<file path="src/rtl/chip8_tile_video_mux.sv">
// Tiles NUM_CH CHIP-8 framebuffers onto the HDMI raster and classifies each pixel.
// Optional FOCUS_BLINK_EN: focus border blinks with frame_cnt[5] (32 frames on, 32 off).
module chip8_tile_video_mux #(
    parameter int NUM_CH     = 4,
    parameter int GRID_COLS  = 2,
    parameter int SCALE_LOG2 = 3,
    parameter int H_ORIGIN   = 128,
    parameter int V_ORIGIN   = 104,
    parameter int RD_LAT     = 2,
    parameter int BORDER_W   = 2,
    localparam int CH_W      = (NUM_CH > 1) ? $clog2(NUM_CH) : 1,
    localparam int AW        = CH_W + 8
) (
    input  logic          clk_in,
    input  logic          rst_n_in,
    input  logic [10:0]   hcount_in,
    input  logic [9:0]    vcount_in,
    input  logic [2:0]    focus_sel_in,
    input  logic [7:0]    fb_data_in,
    output logic [AW-1:0] fb_addr_out,
    output logic [1:0]    pixel_out
);

    localparam int S         = SCALE_LOG2;
    localparam int TXW       = 6 + S;
    localparam int TYW       = 5 + S;
    localparam int TILE_W    = 64 << S;
    localparam int TILE_H    = 32 << S;
    localparam int GRID_ROWS = (NUM_CH + GRID_COLS - 1) / GRID_COLS;
    localparam int GRID_W    = GRID_COLS * TILE_W;
    localparam int GRID_H    = GRID_ROWS * TILE_H;

    logic             w_frame_start;
    logic [2:0]       w_focus_eff;
    logic [11:0]      w_rel_h;
    logic [11:0]      w_rel_v;
    logic [TXW-1:0]   w_tx;
    logic [TYW-1:0]   w_ty;
    logic [5:0]       w_px;
    logic [4:0]       w_py;
    int               w_col;
    int               w_row;
    int               w_ch_int;
    logic [CH_W-1:0]  w_ch;
    logic             w_in_grid;
    logic             w_edge;
    logic             w_focus_hit;
    logic             w_blink_on;
    logic             w_border;

    logic [2:0]       r_focus;
    logic [5:0]       r_frame_cnt;
    logic             r_s1_valid;
    logic             r_s1_border;
    logic [CH_W-1:0]  r_s1_ch;
    logic [4:0]       r_s1_py;
    logic [5:0]       r_s1_px;

    assign w_frame_start = (hcount_in == 11'd0) && (vcount_in == 10'd0);
    // A frame-start cycle that is also in the grid must already see the new focus.
    assign w_focus_eff   = w_frame_start ? focus_sel_in : r_focus;

    assign w_rel_h = {1'b0, hcount_in} - 12'(H_ORIGIN);
    assign w_rel_v = {2'b00, vcount_in} - 12'(V_ORIGIN);
    assign w_tx    = w_rel_h[TXW-1:0];
    assign w_ty    = w_rel_v[TYW-1:0];
    assign w_px    = w_rel_h[S +: 6];
    assign w_py    = w_rel_v[S +: 5];

`ifdef FOCUS_BLINK_EN
    logic [5:0] w_cnt_eff;
    assign w_cnt_eff  = w_frame_start ? (r_frame_cnt + 6'd1) : r_frame_cnt;
    assign w_blink_on = ~w_cnt_eff[5];
`else
    assign w_blink_on = 1'b1;
`endif

    always_comb begin
        w_col       = int'(w_rel_h >> TXW);
        w_row       = int'(w_rel_v >> TYW);
        w_ch_int    = w_row * GRID_COLS + w_col;
        w_ch        = w_ch_int[CH_W-1:0];
        // Sign bits rule out the left/top margins before the magnitude compares.
        w_in_grid   = !w_rel_h[11] && !w_rel_v[11] &&
                      (int'(w_rel_h) < GRID_W) && (int'(w_rel_v) < GRID_H) &&
                      (w_ch_int < NUM_CH);
        w_edge      = (int'(w_tx) < BORDER_W) || (int'(w_tx) >= TILE_W - BORDER_W) ||
                      (int'(w_ty) < BORDER_W) || (int'(w_ty) >= TILE_H - BORDER_W);
        w_focus_hit = (int'(w_focus_eff) < NUM_CH) && (w_ch_int == int'(w_focus_eff));
        w_border    = w_in_grid && w_edge && w_focus_hit && w_blink_on;
    end

    always_ff @(posedge clk_in or negedge rst_n_in) begin
        if (!rst_n_in) begin
            r_focus     <= 3'd0;
            r_frame_cnt <= 6'd0;
        end else if (w_frame_start) begin
            r_focus     <= focus_sel_in;
            r_frame_cnt <= r_frame_cnt + 6'd1;
        end
    end

    always_ff @(posedge clk_in or negedge rst_n_in) begin
        if (!rst_n_in) begin
            r_s1_valid  <= 1'b0;
            r_s1_border <= 1'b0;
            r_s1_ch     <= '0;
            r_s1_py     <= 5'd0;
            r_s1_px     <= 6'd0;
        end else begin
            r_s1_valid  <= w_in_grid;
            r_s1_border <= w_border;
            r_s1_ch     <= w_ch;
            r_s1_py     <= w_py;
            r_s1_px     <= w_px;
        end
    end

    // The address holds outside the grid so the memory sees no spurious reads.
    always_ff @(posedge clk_in or negedge rst_n_in) begin
        if (!rst_n_in) begin
            fb_addr_out <= '0;
        end else if (r_s1_valid) begin
            fb_addr_out <= {r_s1_ch, r_s1_py, r_s1_px[5:3]};
        end
    end

    genvar gi;
    generate
        for (gi = 0; gi < RD_LAT; gi++) begin : g_pipe
            logic       r_valid;
            logic       r_border;
            logic [2:0] r_bit;
            if (gi == 0) begin : g_head
                always_ff @(posedge clk_in or negedge rst_n_in) begin
                    if (!rst_n_in) begin
                        r_valid  <= 1'b0;
                        r_border <= 1'b0;
                        r_bit    <= 3'd0;
                    end else begin
                        r_valid  <= r_s1_valid;
                        r_border <= r_s1_border;
                        r_bit    <= r_s1_px[2:0];
                    end
                end
            end else begin : g_tail
                always_ff @(posedge clk_in or negedge rst_n_in) begin
                    if (!rst_n_in) begin
                        r_valid  <= 1'b0;
                        r_border <= 1'b0;
                        r_bit    <= 3'd0;
                    end else begin
                        r_valid  <= g_pipe[gi-1].r_valid;
                        r_border <= g_pipe[gi-1].r_border;
                        r_bit    <= g_pipe[gi-1].r_bit;
                    end
                end
            end
        end
    endgenerate

    // Bit 7 of each byte is the leftmost pixel of its 8-pixel group.
    always_ff @(posedge clk_in or negedge rst_n_in) begin
        if (!rst_n_in) begin
            pixel_out <= 2'b00;
        end else if (!g_pipe[RD_LAT-1].r_valid) begin
            pixel_out <= 2'b00;
        end else if (g_pipe[RD_LAT-1].r_border) begin
            pixel_out <= 2'b11;
        end else if (fb_data_in[3'd7 - g_pipe[RD_LAT-1].r_bit]) begin
            pixel_out <= 2'b10;
        end else begin
            pixel_out <= 2'b01;
        end
    end

endmodule

</file>
<file path="config.mk">
export PLATFORM = asap7
export DESIGN_NAME = chip8_tile_video_mux
export DESIGN_NICKNAME = d
export VERILOG_FILES = /design/src/rtl/chip8_tile_video_mux.sv
export SDC_FILE = /design/constraint.sdc
export NUM_CORES = 1
export LEC_CHECK = 0
export BUFFER_PORTS_ARGS = -buffer_cell BUFx4_ASAP7_75t_R
export CORE_MARGIN = 0.5
export CORE_UTILIZATION = 35
export CORNER = BC
export DETAILED_ROUTE_END_ITERATION = 6
export GPL_ROUTABILITY_DRIVEN = 0
export MAX_ROUTING_LAYER = M5
export SLEW_MARGIN = 0
export SYNTH_ARGS = -nofsm -noshare
export SYNTH_HDL_FRONTEND = slang
export SYNTH_SLANG_ARGS = --single-unit
</file>
<file path="constraint.sdc">
# times in ps, capacitances in fF
create_clock -name clk_in -period 200 [get_ports clk_in]
set_input_delay 0 -clock clk_in [delete_from_list [all_inputs] [get_ports clk_in]]
set_output_delay 0 -clock clk_in [all_outputs]
set_load 3 [all_outputs]
</file>
==> impl_metrics.csv <==
group,metric,value,unit
sta,layout_min_cycle_time,157,ps
detailed_routing,drt_pass1_iterations,3,
synthesis,syn_area,26.7,sq um
synthesis,ys_warn_count,1,
synthesis,ys_seq_area_share,56.8,%
sta,skew,2.97,ps
worst_setup_path,path_max_fanout,3,
synthesis,synth.top_cell.area_share,56.8,%
synthesis,synth_area_leaders,"DFFASRHQNx1, OA21x2, INVx1",
detailed_routing,drcViolationCount,0,
layout,regArea,15.2,sq um
layout,fin_util,51.3,%
synthesis,synth-xor-area-share,4.20,%
sta,drv_slew,0,
layout,layout_common_cells,"BUFx2, BUFx4, DFFASRHQNx1, TIEHIx1, INVx1",
grt,grt_use_m2,12.2,%
worst_setup_path,worstPathArrival,192,ps
cts,tritoncts,"built",
sta,setup_viol,0,
cts,clk_latency,39,ps
worst_setup_path,cp_data_required_time,235,ps
grt,grt_max_degree,41,
grt,track_usage,7.37,%
sta,maxSlewHeadroom,60.3,%
synthesis,synthCells,169,
cts,numCtsBuffers,5,
floorplanning,core,75.1,sq um
pwr,ir_drop,3.29,mV
synthesis,synth-compound-area-share,13.5,%
sta,max_slew.worst_pin.slew,127,ps
place,place_hpwl,290,microns
detailed_routing,wl,407,microns
synthesis,synth_comb_area_leader,"simple AND/OR/NAND/NOR gates",
layout,final_common_cell,"BUFx2",
pwr,pwr_density_cell,16600,nW/um^2
worst_setup_path,critPathLaunchType,"input port",
floorplanning,io_pins,46,
floorplanning,dieHeight,9.74,microns
detailed_routing,vias,1850,
floorplanning,start_util,35.6,%
sta,layout_setup_ws,43.4,ps
grt,grt_util_m3,11.2,%
sta,min_period_over_period,78.3,%
synthesis,synthArstFlopShare,100,%
synthesis,synthAdderAreaFrac,0,%
synthesis,synth.largest_area_cell,"DFFASRHQNx1",
detailed_routing,final_antenna_net_count,0,
grt,top_usage_layer,"M2",
floorplanning,die-width,9.74,microns
layout,fin_nets,334,
layout,n_antenna_cell,0,
place,post-place-ws,39.5,ps
synthesis,ys_seq_elements,40,
layout,multi_input_area,9.72,sq um
status,outcome,"completed",
grt,grt_overflow,0,
cts,cts_htree_levels,2,
cts,cts_num_sinks,40,
detailed_routing,wl_per_cell,1.12,microns
floorplanning,dieArea,94.8,sq um
synthesis,synthSimpleGateAreaFrac,18.7,%
layout,design_area,38.5,sq um
worst_setup_path,end_kind,"flip-flop",
cts,cts_root_buf,"BUFx2",
job,maxCapViolCount,0,
cts,clk_pin_slew_worst_paths,26,ps
synthesis,yosys.cell_types.count,26,
sta,rsz0062_at_grt,"no",
synthesis,avgSynthCellArea,0.158,sq um
sta,hold_viol,0,
worst_setup_path,path_class,"input port to flip-flop",
place,io_buffers,45,
grt,use_m4,1.90,%
sta,final.setup.tns,0,ps
grt,grt_pass1_wl,719,microns
detailed_routing,viasPerCell,5.07,
min_path,hp-class,"input port to flip-flop",
layout,layout-area-overhead-vs-synth,44.2,%
detailed_routing,drt_iter0_drc,10,
synthesis,synth_ff_type,"DFFASRHQNx1",
pwr,leakagePower,18.5,nW
cts,clock_path_buffers,2,
layout,fillers,419,
pwr,total_power,0.000638,W
place,dpl-instance-area,34.7,sq um
floorplanning,num_rows,32,
sta,max_freq,6390,MHz
grt,grt_pass1_vias,1844,
layout,drive_gt1_share,45.8,%
-- registers in the layout, indices dropped and copies added (netlist names), 2 cells and up --
| signal | flops |
|---|---|
| fb_addr_out | 10 |
| g_pipe.r_bit | 6 |
| r_s1_px | 6 |
| r_s1_py | 5 |
| r_focus | 3 |
| g_pipe.r_border | 2 |
| g_pipe.r_valid | 2 |
| pixel_out | 2 |
| r_s1_ch | 2 |
-- final cells by class --
class | instances | share of cell area, %
Tie cell | 40 | 4.54
Sequential cell | 40 | 39.4
Clock inverter | 1 | 0.227
Multi-Input combinational cell | 90 | 25.3
Clock buffer | 7 | 1.59
Inverter | 34 | 3.86
Timing Repair Buffer | 89 | 20.3
Tap cell | 64 | 4.85
-- report_power, final --
group	switching (W)	internal, W
registers	0.0000114	0.000274
clock network	0.0000981	0.0000659
logic	0.0000844	0.000104
-- final timing paths --
check	start	end	slack, ps	cells after the start
max in group asynchronous	rst_n_in	pixel_out[1]	165	3
worst max-delay path	hcount_in[6]	r_s1_border	43	9
worst min-delay path	vcount_in[3]	r_s1_py[2]	1	4
worst min register to register	r_s1_border	g_pipe[0].r_border	30	1
min in group asynchronous	rst_n_in	r_focus[2]	8	3
worst max register to register	g_pipe[1].r_bit[1]	pixel_out[1]	44	5
-- through the flow --
stage	cells	hold slack [ps]
floorplan	208	-16.9
global placement	314	7.23
detailed placement	314	7.32
CTS	365	0.0592
global route	365	0.557
finish	365	1.30
-- worst max-delay path, stage by stage --
cell and delay [ps]:
BUFx2 11, BUFx2 12, BUFx2 12, BUFx4 18, OR4x1 33, OR2x2 23
OR4x1 27, OA211x2 28, OA211x2 27
-- synthesized netlist by cell type (all sizes together) (2+ instances only) --
library cell,number
AND3,2
DFFASRHQN,40
OR4,6
OAI21,2
BUF,4
XNOR2,6
AND2,2
NAND3,2
OR3,7
NAND2,17
OA211,7
INV,34
NOR2,6
NOR3,2
OA21,15
AND4,2
OR2,6
AO21,3
-- cells by family (layout without fill, tap and decap cells) --
kind of cell	count (synthesis)	count (layout)
buf+inv	38	131
flops	40	40
xor+xnor	7	7
other cells	1	40
compound gates	31	31
simple gates	52	52
-- layer usage --
layer	vias to the layer above	wire length, microns
M2	974	159
M3	84	201
M4	32	25
M6	0	0
M7	-	0
M1	760	-
M5	0	21
-- repair_timing --
action                    4_1_cts  5_1_grt
hold buffers                   43        0
hold endpoints to repair       55        0
gates resized for setup         0        0
setup buffers                   0        0
Note: power is estimated with default switching activity, not from simulation.
